<file path="src/rtl/mem_arbiter_if.sv">
// Signal bundle joining the CPU inst/data request ports, the arbiter and the bus bridge.
// The arbiter takes the slave view; the core plus bridge side takes the master view.
interface mem_arbiter_if;
   logic        inst_req;
   logic [31:0] inst_addr;
   logic        inst_addr_ok;
   logic        inst_data_ok;
   logic [31:0] inst_rdata;

   logic        data_req;
   logic        data_wr;
   logic [3:0]  data_wstrb;
   logic [31:0] data_addr;
   logic [31:0] data_wdata;
   logic        data_addr_ok;
   logic        data_data_ok;
   logic [31:0] data_rdata;

   logic        mem_req;
   logic        mem_wr;
   logic [3:0]  mem_wstrb;
   logic [31:0] mem_addr;
   logic [31:0] mem_wdata;
   logic        mem_addr_ok;
   logic        mem_data_ok;
   logic [31:0] mem_rdata;

   modport slave (
      input  inst_req, inst_addr,
      input  data_req, data_wr, data_wstrb, data_addr, data_wdata,
      input  mem_addr_ok, mem_data_ok, mem_rdata,
      output inst_addr_ok, inst_data_ok, inst_rdata,
      output data_addr_ok, data_data_ok, data_rdata,
      output mem_req, mem_wr, mem_wstrb, mem_addr, mem_wdata
   );

   modport master (
      output inst_req, inst_addr,
      output data_req, data_wr, data_wstrb, data_addr, data_wdata,
      output mem_addr_ok, mem_data_ok, mem_rdata,
      input  inst_addr_ok, inst_data_ok, inst_rdata,
      input  data_addr_ok, data_data_ok, data_rdata,
      input  mem_req, mem_wr, mem_wstrb, mem_addr, mem_wdata
   );
endinterface

</file>
<file path="src/rtl/mem_arbiter.sv">
// Shares one SRAM-like memory port between instruction fetch and data access:
// data has priority, capped by a starvation counter so fetch always progresses.
module mem_arbiter #(
   parameter int unsigned STARVE_MAX = 3,
   parameter logic [31:0] ADDR_MASK  = 32'h1fff_ffff
) (
   input  logic         clk,
   input  logic         resetn,
   mem_arbiter_if.slave bus,
   output logic         busy
);
   localparam int CW = (STARVE_MAX < 2) ? 1 : $clog2(STARVE_MAX + 1);
   localparam logic [CW-1:0] STARVE_LIM = CW'(STARVE_MAX);

   typedef enum logic [1:0] {
      IDLE = 2'd0,
      REQ  = 2'd1,
      WAIT = 2'd2
   } state_t;

   state_t         state_reg, state_next;
   logic [CW-1:0]  starve_cnt_reg, starve_cnt_next;
   logic           owner_data_reg, owner_data_next;
   logic           wr_reg, wr_next;
   logic [3:0]     wstrb_reg, wstrb_next;
   logic [31:0]    addr_reg, addr_next;
   logic [31:0]    wdata_reg, wdata_next;

   logic           grant_data;
   logic           inst_addr_ok;
   logic           data_addr_ok;
   logic           mem_req;
   logic           done;

   always_ff @(posedge clk or negedge resetn) begin
      if (!resetn) begin
         state_reg      <= IDLE;
         starve_cnt_reg <= '0;
         owner_data_reg <= 1'b1;
         wr_reg         <= 1'b0;
         wstrb_reg      <= 4'b0000;
         addr_reg       <= 32'h0;
         wdata_reg      <= 32'h0;
      end else begin
         state_reg      <= state_next;
         starve_cnt_reg <= starve_cnt_next;
         owner_data_reg <= owner_data_next;
         wr_reg         <= wr_next;
         wstrb_reg      <= wstrb_next;
         addr_reg       <= addr_next;
         wdata_reg      <= wdata_next;
      end
   end

   always_comb begin
      state_next      = state_reg;
      starve_cnt_next = starve_cnt_reg;
      owner_data_next = owner_data_reg;
      wr_next         = wr_reg;
      wstrb_next      = wstrb_reg;
      addr_next       = addr_reg;
      wdata_next      = wdata_reg;
      inst_addr_ok    = 1'b0;
      data_addr_ok    = 1'b0;
      mem_req         = 1'b0;
      done            = 1'b0;
      // Data wins unless fetch is waiting and has already been passed over STARVE_MAX times.
      grant_data = bus.data_req && (!bus.inst_req || (starve_cnt_reg < STARVE_LIM));

      case (state_reg)
         IDLE: begin
            if (bus.data_req || bus.inst_req) begin
               state_next = REQ;
               addr_next  = grant_data ? (bus.data_addr & ADDR_MASK) : (bus.inst_addr & ADDR_MASK);
               if (grant_data) begin
                  data_addr_ok    = 1'b1;
                  owner_data_next = 1'b1;
                  wr_next         = bus.data_wr;
                  wstrb_next      = bus.data_wr ? bus.data_wstrb : 4'b0000;
                  wdata_next      = bus.data_wdata;
                  if (bus.inst_req && (starve_cnt_reg < STARVE_LIM))
                     starve_cnt_next = starve_cnt_reg + CW'(1);
               end else begin
                  inst_addr_ok    = 1'b1;
                  owner_data_next = 1'b0;
                  wr_next         = 1'b0;
                  wstrb_next      = 4'b0000;
                  wdata_next      = 32'h0;
                  starve_cnt_next = '0;
               end
            end
         end
         REQ: begin
            mem_req = 1'b1;
            if (bus.mem_addr_ok) begin
               if (bus.mem_data_ok) begin
                  done       = 1'b1;
                  state_next = IDLE;
               end else begin
                  state_next = WAIT;
               end
            end
         end
         WAIT: begin
            if (bus.mem_data_ok) begin
               done       = 1'b1;
               state_next = IDLE;
            end
         end
         default: state_next = IDLE;
      endcase
   end

   assign bus.inst_addr_ok = inst_addr_ok;
   assign bus.data_addr_ok = data_addr_ok;
   assign bus.inst_data_ok = done && !owner_data_reg;
   assign bus.data_data_ok = done && owner_data_reg;
   assign bus.inst_rdata   = (done && !owner_data_reg) ? bus.mem_rdata : 32'h0;
   assign bus.data_rdata   = (done && owner_data_reg) ? bus.mem_rdata : 32'h0;
   assign bus.mem_req      = mem_req;
   assign bus.mem_wr       = wr_reg;
   assign bus.mem_wstrb    = wstrb_reg;
   assign bus.mem_addr     = addr_reg;
   assign bus.mem_wdata    = wdata_reg;
   assign busy             = (state_reg != IDLE);
endmodule

</file>
<file path="src/flat_wrapper.sv">
// flat-port wrapper written by rule: the top's interface ports become plain ports
module mem_arbiter_flat 
#(
   parameter int unsigned STARVE_MAX = 3,
   parameter logic [31:0] ADDR_MASK  = 32'h1fff_ffff
)
  (clk, resetn, busy, bus_inst_req, bus_inst_addr, bus_data_req, bus_data_wr, bus_data_wstrb, bus_data_addr, bus_data_wdata, bus_mem_addr_ok, bus_mem_data_ok, bus_mem_rdata, bus_inst_addr_ok, bus_inst_data_ok, bus_inst_rdata, bus_data_addr_ok, bus_data_data_ok, bus_data_rdata, bus_mem_req, bus_mem_wr, bus_mem_wstrb, bus_mem_addr, bus_mem_wdata);
  mem_arbiter_if bus_i ();
  input  logic clk;
  input  logic resetn;
  output logic busy;
  input wire logic [$bits(bus_i.inst_req)-1:0] bus_inst_req;
  input wire logic [$bits(bus_i.inst_addr)-1:0] bus_inst_addr;
  input wire logic [$bits(bus_i.data_req)-1:0] bus_data_req;
  input wire logic [$bits(bus_i.data_wr)-1:0] bus_data_wr;
  input wire logic [$bits(bus_i.data_wstrb)-1:0] bus_data_wstrb;
  input wire logic [$bits(bus_i.data_addr)-1:0] bus_data_addr;
  input wire logic [$bits(bus_i.data_wdata)-1:0] bus_data_wdata;
  input wire logic [$bits(bus_i.mem_addr_ok)-1:0] bus_mem_addr_ok;
  input wire logic [$bits(bus_i.mem_data_ok)-1:0] bus_mem_data_ok;
  input wire logic [$bits(bus_i.mem_rdata)-1:0] bus_mem_rdata;
  output wire logic [$bits(bus_i.inst_addr_ok)-1:0] bus_inst_addr_ok;
  output wire logic [$bits(bus_i.inst_data_ok)-1:0] bus_inst_data_ok;
  output wire logic [$bits(bus_i.inst_rdata)-1:0] bus_inst_rdata;
  output wire logic [$bits(bus_i.data_addr_ok)-1:0] bus_data_addr_ok;
  output wire logic [$bits(bus_i.data_data_ok)-1:0] bus_data_data_ok;
  output wire logic [$bits(bus_i.data_rdata)-1:0] bus_data_rdata;
  output wire logic [$bits(bus_i.mem_req)-1:0] bus_mem_req;
  output wire logic [$bits(bus_i.mem_wr)-1:0] bus_mem_wr;
  output wire logic [$bits(bus_i.mem_wstrb)-1:0] bus_mem_wstrb;
  output wire logic [$bits(bus_i.mem_addr)-1:0] bus_mem_addr;
  output wire logic [$bits(bus_i.mem_wdata)-1:0] bus_mem_wdata;
  assign bus_i.inst_req = bus_inst_req;
  assign bus_i.inst_addr = bus_inst_addr;
  assign bus_i.data_req = bus_data_req;
  assign bus_i.data_wr = bus_data_wr;
  assign bus_i.data_wstrb = bus_data_wstrb;
  assign bus_i.data_addr = bus_data_addr;
  assign bus_i.data_wdata = bus_data_wdata;
  assign bus_i.mem_addr_ok = bus_mem_addr_ok;
  assign bus_i.mem_data_ok = bus_mem_data_ok;
  assign bus_i.mem_rdata = bus_mem_rdata;
  assign bus_inst_addr_ok = bus_i.inst_addr_ok;
  assign bus_inst_data_ok = bus_i.inst_data_ok;
  assign bus_inst_rdata = bus_i.inst_rdata;
  assign bus_data_addr_ok = bus_i.data_addr_ok;
  assign bus_data_data_ok = bus_i.data_data_ok;
  assign bus_data_rdata = bus_i.data_rdata;
  assign bus_mem_req = bus_i.mem_req;
  assign bus_mem_wr = bus_i.mem_wr;
  assign bus_mem_wstrb = bus_i.mem_wstrb;
  assign bus_mem_addr = bus_i.mem_addr;
  assign bus_mem_wdata = bus_i.mem_wdata;
  mem_arbiter #(.STARVE_MAX(STARVE_MAX), .ADDR_MASK(ADDR_MASK)) u_core (.clk(clk), .resetn(resetn), .bus(bus_i), .busy(busy));
endmodule
</file>
<file path="config.mk">
export PLATFORM = asap7
export DESIGN_NAME = mem_arbiter_flat
export DESIGN_NICKNAME = d
export VERILOG_FILES = /design/src/rtl/mem_arbiter_if.sv /design/src/rtl/mem_arbiter.sv /design/src/flat_wrapper.sv
export SDC_FILE = /design/constraint.sdc
export NUM_CORES = 1
export LEC_CHECK = 0
export BUFFER_PORTS_ARGS = -buffer_cell BUFx2_ASAP7_75t_R
export CAP_MARGIN = 20
export CORE_MARGIN = 1.2
export CORE_UTILIZATION = 48
export CORNER = TC
export CTS_BUF_LIST = BUFx16f_ASAP7_75t_R
export CTS_CLUSTER_SIZE = 8
export DETAILED_ROUTE_END_ITERATION = 8
export PLACE_DENSITY_LB_ADDON = 0.08
export SYNTH_ARGS = -nofsm -noshare
export SYNTH_HDL_FRONTEND = slang
export SYNTH_SLANG_ARGS = --single-unit
</file>
<file path="constraint.sdc">
# times in ps, capacitances in fF
create_clock -name clk -period 420 [get_ports clk]
set_input_delay 21 -clock clk [delete_from_list [all_inputs] [get_ports clk]]
set_output_delay 21 -clock clk [all_outputs]
set_load 2 [all_outputs]
</file>
[Yosys cells after proc, flatten, opt, wreduce, memory -nomap -nowiden]
Index checks and enable logic that the tools add are counted.
Widths: inputs -> output; s select.
Operators by class
  add/sub/neg operators: 1
  order comparisons: 1
  eq/ne operators: 6
  multiplexer cells: 24
  reductions and logical operators: 13
Operator list (number)
  $mux 32: 3
  $mux 29: 1
  $mux 2: 6
  $mux 1: 10
  $mux 4: 2
  $ne 2x2->1 const B: 3
  $pmux 2 s3: 1
  $reduce_and 3->1: 2
  $logic_and 1x1->1: 4
  $add 2x1->2 const B: 1
  $eq 2x1->1 const B: 1
  $eq 2x2->1 const B: 1
  $logic_not 1->1: 2
  $logic_not 2->1: 1
  $logic_or 1x1->1: 2
  $lt 2x2->1 const B: 1
  $ne 2x1->1 const B: 1
  $pmux 1 s2: 1
  $reduce_and 2->1: 1
  $reduce_bool 2->1: 1
Storage, ports and cells
  register bits after elaboration: 74
  input port bits: 139
  output and inout bits: 139
  word-level logic and storage cells: 52

[Longest topological paths before layout]
Gate-level depths: netlist (run 1).
  depth in word-level cells: 6
  mapped depth: 6
  gate-level depth less buffers: 4

[Worst setup path before layout (run 1)]
No wires, ideal clock.
  kind: reg2reg
  start point: reg u_core.state_reg[1]
  end point: reg u_core.addr_reg[24] (netlist: u_core.bus.mem_addr[24])
  library setup time: 8.5 ps
  arrival: 227.7 ps
  required time: 411.5 ps
  setup slack: 183.8 ps
  stages on the path, launching flop included: 7
  buffers on the path: 2
  clock period less this slack: 236.2 ps
  path through: DFFASRHQNx1 AND2x4 OAI21x1 BUFx6f BUFx6f OR3x1 OA211x2
On the way
  cells in the longest elaborated chain, start to end: 2
RTL lines
  start, declared: line mem_arbiter.sv:21  | state_t state_reg, state_next;
  start signal, assigned: line mem_arbiter.sv:45  | state_reg <= state_next;
  $logic_not 2->1: line mem_arbiter.sv:70  | case (state_reg)
  $reduce_and 2->1 (no line)
  end signal, assigned: line mem_arbiter.sv:50  | addr_reg <= addr_next;
  end, declared: line mem_arbiter.sv:26  | logic [31:0] addr_reg, addr_next;
No other way between the ends.
A chain may end at the register's enable or synchronous reset.

[Worst setup path in the final report (run 1)]
  start point: reg u_core.state_reg[0]
  end point: out bus_inst_rdata[23]
On the way
  cells in the longest elaborated chain, start to end: 4
  elaborated cells on any way between the ends: 5
  classes of those cells: 2 x eq/ne; 2 x mux; 1 x reduce/logical
RTL lines
  $eq 2x2->1 / $eq 2x1->1 (equally long branches): line mem_arbiter.sv:70
  $pmux 1 s2 (*): line mem_arbiter.sv:70
  $logic_and 1x1->1 (*): line mem_arbiter.sv:118  | assign bus.inst_rdata = (done && !owner_data_reg) ? bus.mem_rdata : 32'h0;
  $mux 32 (*): line mem_arbiter.sv:118
  end, declared: line flat_wrapper.sv:24  | output wire logic [$bits(bus_i.inst_rdata)-1:0] bus_inst_rdata;
Mark *: on every way between the ends. The rest lies on a longest branch, timed or not.

==> flow_metrics.py, run 1 <==
metrics = {
    "setup_path": {
        "crit_type": "flip-flop to output pin",
        "rr_worst_depth": 5,
        "cp-end-kind": "output pin",
        "r2r-end": "u_core.bus.mem_addr[25]$_DFFE_PN0P_",
        "critPathLaunch": "u_core.state_reg[0]$_DFFE_PN0P_",
        "cp_max_fo": 33,
        "crit_path_end": "bus_inst_rdata[23]",
        "arrival_ps": 307,
        "reg2reg_slack_ps": 118,
        "startpoint_type": "flip-flop",
        "r2r-start": "u_core.state_reg[1]$_DFFE_PN0P_",
        "critPathRequiredTime_ps": 399,
    },
    "place": {
        "io_buffers": 268,
        "preCtsSetupSlack_ps": 124,
        "gp_congestion": 0.572,
        "dpl.hpwl_um": 1260,
    },
    "cells_and_area": {
        "final-seq-area_um2": 26.9,
        "multiInputGateArea_um2": 21.5,
        "diodes": 0,
        "largest_reg_flops": 32,
        "final_util_pct": 75.6,
        "drive_gt1_share_pct": 54.4,
        "syn2layout_area_growth_pct": 50.3,
        "num-nets-final": 890,
        "fillCellCount": 552,
    },
    "synthesis": {
        "netlist_instances": 409,
        "yosys_warnings": 1,
        "synth.most_common_cell": "INVx1",
        "syn-cell-area_um2": 54.6,
        "ys_top_cells_by_count": "75 x INVx1, 71 x DFFASRHQNx1, 66 x AND2x2",
        "synth_seq_cells": 71,
        "synth_ff_type": "DFFASRHQNx1",
        "synthArstFlopShare_pct": 100,
        "synthTopCellsByArea": "DFFASRHQNx1 49%, AND2x2 11%, OR3x1 9.3%",
        "ys_seq_area_share_pct": 49.3,
        "avgSynthCellArea_um2": 0.134,
        "synth_cell_types": 19,
        "netlist.area_leader.share_pct": 49.3,
        "synth_top_cell_by_area": "DFFASRHQNx1",
    },
    "cts": {
        "clock_latency_ps": 47,
        "cts_num_sinks": 71,
        "root_buffer": "BUFx16f",
        "numCtsBuffers": 9,
        "clk_pin_slew_worst_paths_ps": 11,
        "htreeDepth": 3,
        "clk_path_buf_depth": 2,
        "post-cts-setup-buffer-count": 0,
        "tritoncts": "done",
    },
    "sta": {
        "slew_viol_final": 0,
        "setup_viol": 0,
        "slew_headroom_pct": 33.8,
        "grt_setup_unrepaired": "no",
        "worst_slew_pin_slew_ps": 212,
        "final.setup.tns_ps": 0,
        "period_needed_ps": 327,
        "fin_worst_skew_ps": 3.55,
        "post-route-period-util_pct": 78.0,
        "final_hold_viol_count": 0,
        "timing.final.ws_setup_ps": 92.5,
        "fmax_mhz": 3050,
    },
    "run": {
        "cap_violations": 0,
    },
    "floorplanning": {
        "die_area_um2": 171,
        "row_count": 38,
        "initial_core_util_pct": 50.3,
        "core_region_area_um2": 109,
        "die_h_um": 13.1,
        "io_pins": 278,
        "die_w_um": 13.1,
    },
    "power": {
        "p_per_area_nw_per_um2": 13800,
        "sequentialPowerShare_pct": 31.6,
        "intPower_uw": 725,
        "combPwrFrac_pct": 46.9,
        "leakagePower_nw": 65.8,
        "switching_power_uw": 405,
        "swShare_pct": 35.9,
        "clkPwrFrac_pct": 21.5,
        "ir_drop_mv": 7.18,
    },
    "detailed_routing": {
        "drt_pass1_iterations": 4,
        "drtIter0Drc": 125,
        "num_vias": 5257,
        "post-route-drc-count": 0,
        "routed_wl_um": 1650,
        "wl_per_cell_um": 1.98,
        "postRouteAntennaNets": 0,
        "vias_per_cell": 6.32,
    },
    "grt": {
        "grt_util_all_layers_pct": 11.4,
        "grt_max_degree": 61,
        "overflow": 0,
        "grt_pass1_vias": 4966,
        "grt_first_pass_wirelength_um": 2490,
    },
    "outcome": {
        "run_status": "finished clean",
    },
    "worst_hold_path": {
        "hold_path_class": "primary input to flip-flop",
        "whs_path_depth": 3,
    },
}
-- power by group through the flow --
stage	sequential [mW]	clock [mW]	combinational [mW]
CTS	0.357	0.244	0.532
global route	0.362	0.250	0.557
finish	0.357	0.243	0.530
global placement	0.358	0	0.521
detailed placement	0.360	0	0.526
floorplan	0.356	0	0.368
-- per-layer routing --
metal / GRT usage, % / routed length [um] / up-vias
M6: 0 / 0 / 0
M5: 5.40 / 124 / 0
M2: 24.1 / 529 / 2674
M1: - / - / 1963
M3: 21.4 / 750 / 473
M7: 0 / 0 / -
M4: 5.81 / 243 / 147
-- area by class of cell --
type / instances / share of cell area, %
clock buffer: 9 / 3.52
clock inverter: 7 / 0.604
inverter: 75 / 4.00
multi-input combinational: 225 / 26.2
sequential: 71 / 32.8
tap: 76 / 2.70
tie: 74 / 3.94
timing repair buffer: 295 / 26.3
-- worst min-delay path by stage --
stage | start | endpoint | slack (ps)
floorplan | resetn | u_core.owner_data_reg$_DFFE_PN1P_ | -6
global placement | bus_data_wdata[21] | u_core.bus.mem_wdata[21]$_DFFE_PN0P_ | 48
detailed placement | bus_data_wdata[4] | u_core.bus.mem_wdata[4]$_DFFE_PN0P_ | 48
CTS | bus_mem_data_ok | u_core.state_reg[1]$_DFFE_PN0P_ | 0.4
global route | bus_mem_data_ok | u_core.state_reg[1]$_DFFE_PN0P_ | 0.2
finish | bus_mem_data_ok | u_core.state_reg[1]$_DFFE_PN0P_ | 1
-- per-stage QoR --
| step | hold slack [ps] | cells | power, mW | area, um2 |
|---|---|---|---|---|
| finish | 1.06 | 832 | 1.13 | 82.1 |
| global route | 0.182 | 832 | 1.17 | 82.1 |
| CTS | 0.355 | 832 | 1.13 | 82.1 |
| detailed placement | 47.9 | 794 | 0.886 | 77.1 |
| global placement | 47.6 | 794 | 0.879 | 77.1 |
| floorplan | -5.67 | 481 | 0.724 | 57.8 |
-- cell usage in the layout (no fill, tap or decap), drive strengths merged --
cell / instances
NOR2: 2
OAI21: 1
DFFASRHQN: 71
AND2: 67
AND3: 14
AOI21: 1
TIELO: 3
OR3: 58
TIEHI: 71
OA211: 31
AO21: 21
AND4: 5
BUF: 304
AO32: 22
OA21: 3
INV: 82
-- critical path, stage by stage, from the launching register on --
cell         delay (ps)
DFFASRHQNx1          66
INVx1                24
AND3x1               34
OA211x2              71
AND2x2               36
BUFx2                22
-- cells by family after synthesis --
group / Yosys count / synth area share, %
AND/OR/NAND/NOR: 146 / 23.6
buffers and inverters: 111 / 11.3
AO/OA/AOI/OAI: 79 / 15.7
flip-flops: 71 / 49.3
other: 2 / 0.160
-- timing repair --
item	in CTS	in global routing
hold buffers	22	0
gates resized for setup	0	0
endpoints found under the hold margin	22	0
Power figures use the tool's default switching activity.
==> run 2, diff against run 1 <==
--- a/config.mk
+++ b/config.mk
@@ -8,7 +8,7 @@
 export BUFFER_PORTS_ARGS = -buffer_cell BUFx2_ASAP7_75t_R
 export CAP_MARGIN = 20
 export CORE_MARGIN = 1.2
-export CORE_UTILIZATION = 48
+export CORE_UTILIZATION = 40
 export CORNER = TC
 export CTS_BUF_LIST = BUFx16f_ASAP7_75t_R
 export CTS_CLUSTER_SIZE = 8
==> constraint.sdc (replaced) <==
# times in ps, capacitances in fF
create_clock -name clk -period 270 [get_ports clk]
set_input_delay 13.5 -clock clk [delete_from_list [all_inputs] [get_ports clk]]
set_output_delay 13.5 -clock clk [all_outputs]
set_load 2 [all_outputs]
==> run 2 against run 1 <==
The flow now finishes with violations (hold timing, setup timing). Non-clock buffer count rose by 31. Count of clock-buffer cells in the layout did not move. Sequential cell count did not move. First-iteration DRC count rose by 9.6%. Combinational power rose by 68%. Die area rose by 16%. Critical endpoint is now bus_data_rdata[18].
==> flow_metrics.py, run 2 (synthesis gave the netlist of run 1 again) <==
metrics = {
    "cells_and_area": {
        "num-nets-final": 921,
        "drive_gt1_share_pct": 56.4,
        "diodes": 0,
        "stdcell_count": 871,
        "syn2layout_area_growth_pct": 58.9,
        "layout_commonest_cell": "BUFx2",
        "layout_common_cells": "270 x BUFx2, 74 x INVx1, 71 x DFFASRHQNx1, 71 x TIEHIx1, 65 x AND2x2",
        "largest_reg_flops": 32,
        "final_util_pct": 65.9,
    },
    "setup_path": {
        "rr_worst_depth": 7,
        "reg2reg_slack_ps": 8,
        "critPathRequiredTime_ps": 257,
        "startpoint_type": "flip-flop",
        "r2r-start": "u_core.state_reg[0]$_DFFE_PN0P_",
        "crit_path_cell_trace": "INVx2 > AND3x1 > OA211x2 > BUFx6f > AND2x2 > BUFx2",
        "cp_max_fo": 16,
        "r2r-end": "u_core.bus.mem_addr[8]$_DFFE_PN0P_",
        "crit_type": "flip-flop to output pin",
        "critPathSlowestCell": "DFFASRHQNx1",
        "cp-end-kind": "output pin",
        "max_stage_delay_ps": 64,
        "arrival_ps": 265,
        "worst-path-buf-inv": 3,
        "crit_family": "flip-flops",
    },
    "grt": {
        "grt_util_all_layers_pct": 9.99,
        "grt_first_pass_wirelength_um": 2530,
        "overflow": 0,
        "grt_pass1_vias": 4999,
        "grt_max_degree": 59,
    },
    "sta": {
        "post-route-period-util_pct": 103,
        "hold_ws_ps": -0.265,
        "final_hold_viol_count": 1,
        "period_needed_ps": 278,
        "setup_viol": 63,
        "timing.final.ws_setup_ps": -8.37,
        "fin_worst_skew_ps": 4.70,
        "worst_slew_pin_slew_ps": 179,
        "slew_viol_final": 0,
        "grt_setup_unrepaired": "yes",
        "final.setup.tns_ps": -309,
        "fmax_mhz": 3590,
        "slew_headroom_pct": 44.0,
    },
    "detailed_routing": {
        "postRouteAntennaNets": 0,
        "wl_per_cell_um": 1.98,
        "routed_wl_um": 1720,
        "post-route-drc-count": 0,
        "m2Wirelength_um": 617,
        "vias_per_cell": 6.18,
        "wl_m4_um": 229,
        "num_vias": 5386,
        "drtIter0Drc": 137,
        "drt_pass1_iterations": 4,
        "m3_length_um": 761,
    },
    "outcome": {
        "run_status": "finished with violations",
        "violations": "hold timing, setup timing",
    },
    "worst_hold_path": {
        "min_from": "bus_data_wstrb[0]",
        "hold_end": "u_core.bus.mem_wstrb[0]$_DFFE_PN0P_",
        "whs_path_depth": 3,
        "hold_path_class": "primary input to flip-flop",
    },
    "cts": {
        "clk_path_buf_depth": 2,
        "clock_latency_ps": 48,
        "clk_pin_slew_worst_paths_ps": 12,
        "cts_num_sinks": 71,
        "root_buffer": "BUFx16f",
        "tritoncts": "done",
        "htreeDepth": 3,
        "numCtsBuffers": 9,
    },
    "power": {
        "leakagePower_nw": 74.2,
        "ir_drop_mv": 7.66,
        "p_per_area_nw_per_um2": 21100,
    },
    "floorplanning": {
        "die_w_um": 14.1,
        "core_region_area_um2": 132,
        "initial_core_util_pct": 41.5,
        "die_area_um2": 198,
        "io_pins": 278,
        "die_h_um": 14.1,
        "row_count": 42,
    },
    "place": {
        "io_buffers": 268,
        "dpl.cell_count": 810,
        "dpl.hpwl_um": 1280,
        "gp_congestion": 0.586,
    },
    "run": {
        "cap_violations": 0,
    },
}
==> run 2: cell count changes in the layout (fill, tap and decap cells not counted), moves of 2 or more <==
cell     before  now
BUFx12f       0    2
BUFx10        0    2
BUFx4         0    3
BUFx3         5   40
INVx1        76   74
BUFx2       290  270
BUFx6f        0    9
INVx2         2    4
==> run 2: worst register-to-register path: stages, from the launching register on <==
cell	delay [ps]
DFFASRHQNx1	62
BUFx3	23
BUFx3	17
AND2x4	21
OAI21x1	19
BUFx6f	35
OR3x1	43
OA211x2	37
==> run 2: where the power goes <==
part / switching [mW] / internal (mW) / leakage (nW)
clock network: 0.147 / 0.239 / 5.23
logic: 0.455 / 0.435 / 56.7
registers: 0.0452 / 0.507 / 12.2
total: 0.647 / 1.18 / 74.2
==> run 2: routing by layer <==
| layer | track usage (%) | part of all wire (%) | vias to the layer above |
|---|---|---|---|
| M1 | - | - | 2025 |
| M2 | 21.3 | 36 | 2775 |
| M3 | 18.9 | 44 | 455 |
| M4 | 4.55 | 13 | 131 |
| M5 | 4.65 | 6.6 | 0 |
| M6 | 0 | 0 | 0 |
| M7 | 0 | 0 | - |
==> run 2: per-stage QoR <==
step	setup slack (ps)	area, um2	total power, mW
after detailed placement	23.8	78.4	1.40
final	-8.37	86.8	1.83
after global placement	28.6	78.4	1.39
after floorplan	33.8	57.8	1.13
after CTS	-6.71	85.2	1.81
after global routing	-15.8	86.8	1.89
==> run 2: worst max path at each step <==
| stage | startpoint | cells past startpoint | to |
|---|---|---|---|
| 6_report | u_core.state_reg[0]$_DFFE_PN0P_ | 6 | bus_data_rdata[18] |
| 5_1_grt | u_core.state_reg[0]$_DFFE_PN0P_ | 6 | bus_data_rdata[18] |
| 4_1_cts | u_core.state_reg[0]$_DFFE_PN0P_ | 6 | bus_inst_rdata[27] |
| 3_5_place_dp | u_core.state_reg[0]$_DFFE_PN0P_ | 6 | bus_inst_rdata[27] |
| 3_3_place_gp | u_core.state_reg[0]$_DFFE_PN0P_ | 6 | bus_inst_rdata[2] |
| 2_1_floorplan | u_core.state_reg[1]$_DFFE_PN0P_ | 6 | u_core.bus.mem_addr[24]$_DFFE_PN0P_ |
==> run 2: area by class of cell <==
class / instances / area, um2
Fill cell: 711 / 44.8
Sequential cell: 71 / 26.9
Timing Repair Buffer: 326 / 25.7
Multi-Input combinational cell: 225 / 21.5
Inverter: 75 / 3.30
Tie cell: 74 / 3.24
Clock buffer: 9 / 2.89
Tap cell: 84 / 2.45
Clock inverter: 7 / 0.773
==> run 2: repair_timing <==
item                                   4_1_cts  5_1_grt
cloned                                       1        3
gates resized for setup                     15       33
pin swaps                                    0        4
setup endpoints to repair                   67       74
setup buffers                                2        5
endpoints found under the hold margin       46        1
hold buffers                                33        1
==> run 3, diff against run 2 <==
==> constraint.sdc (replaced) <==
# times in ps, capacitances in fF
create_clock -name clk -period 240 [get_ports clk]
set_input_delay 12 -clock clk [delete_from_list [all_inputs] [get_ports clk]]
set_output_delay 12 -clock clk [all_outputs]
set_load 2 [all_outputs]
==> run 3 against run 2 <==
The flow finishes with violations (setup timing). Critical path depth unchanged. Combinational power increased by 34%. Total power increased by 23%. Critical path type unchanged.
==> flow_metrics.py, run 3 (synthesis gave the netlist of run 1 again) <==
metrics = {
    "power": {
        "sequentialPowerShare_pct": 27.5,
        "p_per_area_nw_per_um2": 24600,
        "combPwrFrac_pct": 53.1,
        "swShare_pct": 34.7,
        "switching_power_uw": 781,
        "power_mw": 2.25,
        "clkPwrFrac_pct": 19.4,
        "leakagePower_nw": 79.1,
        "ir_drop_mv": 9.63,
        "intPower_mw": 1.47,
    },
    "grt": {
        "overflow": 0,
        "grt_max_degree": 38,
        "grt_first_pass_wirelength_um": 2600,
        "grt_util_all_layers_pct": 10.3,
        "grt_pass1_vias": 5126,
    },
    "sta": {
        "post-route-period-util_pct": 116,
        "slew_headroom_pct": 75.3,
        "timing.final.ws_setup_ps": -37.9,
        "slew_viol_final": 0,
        "final.setup.tns_ps": -3119,
        "period_needed_ps": 278,
        "grt_setup_unrepaired": "yes",
        "fin_worst_skew_ps": 3.29,
        "setup_viol": 111,
        "final_hold_viol_count": 0,
        "worst_slew_pin_slew_ps": 79.2,
        "fmax_mhz": 3600,
    },
    "setup_path": {
        "max_stage_delay_ps": 64,
        "critPathSlowestCell": "DFFASRHQNx1",
        "crit_type": "flip-flop to output pin",
        "crit_path_cell_trace": "INVx2 > AND3x1 > OA211x2 > BUFx3 > AND2x2 > BUFx2",
        "cp-end-kind": "output pin",
        "arrival_ps": 266,
        "critPathRequiredTime_ps": 228,
        "worst-path-buf-inv": 3,
        "startpoint_type": "flip-flop",
        "crit_family": "flip-flops",
        "cp_max_fo": 7,
    },
    "detailed_routing": {
        "routed_wl_um": 1820,
        "wl_per_cell_um": 2.00,
        "postRouteAntennaNets": 0,
        "drtIter0Drc": 133,
        "vias_per_cell": 6.18,
        "drt_pass1_iterations": 4,
        "post-route-drc-count": 0,
        "num_vias": 5633,
    },
    "floorplanning": {
        "die_h_um": 14.1,
        "initial_core_util_pct": 41.5,
        "die_w_um": 14.1,
        "row_count": 42,
        "io_pins": 278,
        "core_region_area_um2": 132,
        "die_area_um2": 198,
    },
    "outcome": {
        "violations": "setup timing",
        "run_status": "finished with violations",
    },
    "cts": {
        "numCtsBuffers": 9,
        "clock_latency_ps": 47,
        "clk_path_buf_depth": 2,
        "clk_pin_slew_worst_paths_ps": 11,
        "htreeDepth": 3,
        "tritoncts": "done",
        "root_buffer": "BUFx16f",
        "cts_num_sinks": 71,
    },
    "cells_and_area": {
        "layout_common_cells": "303 x BUFx2, 73 x INVx1, 71 x DFFASRHQNx1, 71 x TIEHIx1, 65 x AND2x2",
        "num-nets-final": 962,
        "final-seq-area_um2": 26.9,
        "fillCellCount": 700,
        "largest_reg_flops": 32,
        "syn2layout_area_growth_pct": 67.2,
        "diodes": 0,
        "layout_commonest_cell": "BUFx2",
        "drive_gt1_share_pct": 58.7,
        "multiInputGateArea_um2": 21.8,
    },
    "worst_hold_path": {
        "hold_path_class": "primary input to asynchronous set/reset pin",
    },
    "place": {
        "gp_congestion": 0.592,
        "io_buffers": 268,
        "dpl.hpwl_um": 1310,
    },
    "run": {
        "cap_violations": 0,
    },
}
run 3: cell types whose count changed in the layout (fill, tap and decap cells not counted), sizes merged:
cell | before | now
OAI21 | 1 | 2
BUF | 335 | 375
run 3: final cells by class:
cell class | instances | area share [%]
Timing Repair Buffer | 366 | 32.8
Sequential cell | 71 | 29.5
Multi-Input combinational cell | 226 | 23.8
Inverter | 75 | 3.62
Tie cell | 74 | 3.54
Clock buffer | 9 | 3.16
Tap cell | 84 | 2.68
Clock inverter | 7 | 0.862
run 3: worst paths after layout:
check / slack (ps) / from / endpoint / cells after the start
setup / recovery: -38 / u_core.state_reg[0]$_DFFE_PN0P_ / bus_inst_rdata[15] / 6
hold / removal: 3 / resetn / u_core.bus.mem_wdata[22]$_DFFE_PN0P_ / 3
setup reg to reg: -24 / u_core.state_reg[0]$_DFFE_PN0P_ / u_core.bus.mem_wstrb[2]$_DFFE_PN0P_ / 7
hold reg to reg: 67 / u_core.bus.mem_wdata[4]$_DFFE_PN0P_ / u_core.bus.mem_wdata[4]$_DFFE_PN0P_ / 2
max in group asynchronous: 187 / resetn / u_core.owner_data_reg$_DFFE_PN1P_ / 3
min in group clk: 3 / bus_data_wstrb[2] / u_core.bus.mem_wstrb[2]$_DFFE_PN0P_ / 3
run 3: power by group through the flow:
stage               registers [mW]  logic [mW]  clock network, mW
CTS                          0.620        1.03              0.439
finish                       0.619        1.19              0.435
detailed placement           0.627       0.972                  0
floorplan                    0.622       0.645                  0
global route                 0.626        1.25              0.452
global placement             0.625       0.964                  0
run 3: per-stage QoR:
stage	hold WS [ps]	cells	setup slack (ps)	area [um2]	util, %
global placement	21.4	819	2.81	79.4	60.3
floorplan	-14.7	481	3.83	57.8	-
CTS	0.546	882	-36.2	87.2	66.2
finish	2.78	912	-37.9	91.3	69.4
detailed placement	21.0	819	-2.47	79.4	60.3
global route	2.21	912	-44.9	91.3	69.4
run 3: what timing repair did:
action                                  in CTS  in global routing
endpoints found under the setup margin      67                124
setup buffers                                6                 16
endpoints found under the hold margin       48                  1
resized for setup                           14                 40
pin swaps                                   32                 58
gates cloned                                 4                 14
hold buffers                                37                  1
run 3: tightest hold or removal path: stages:
cell    delay (ps)
BUFx2           13
BUFx2           21
BUFx6f          29
run 3: metal layers:
layer	up-vias	wire length [um]	track usage (%)
M3	531	802	19.0
M4	137	254	4.62
M1	2109	-	-
M2	2856	642	22.3
M5	0	124	4.99
M7	-	0	0
M6	0	0	0
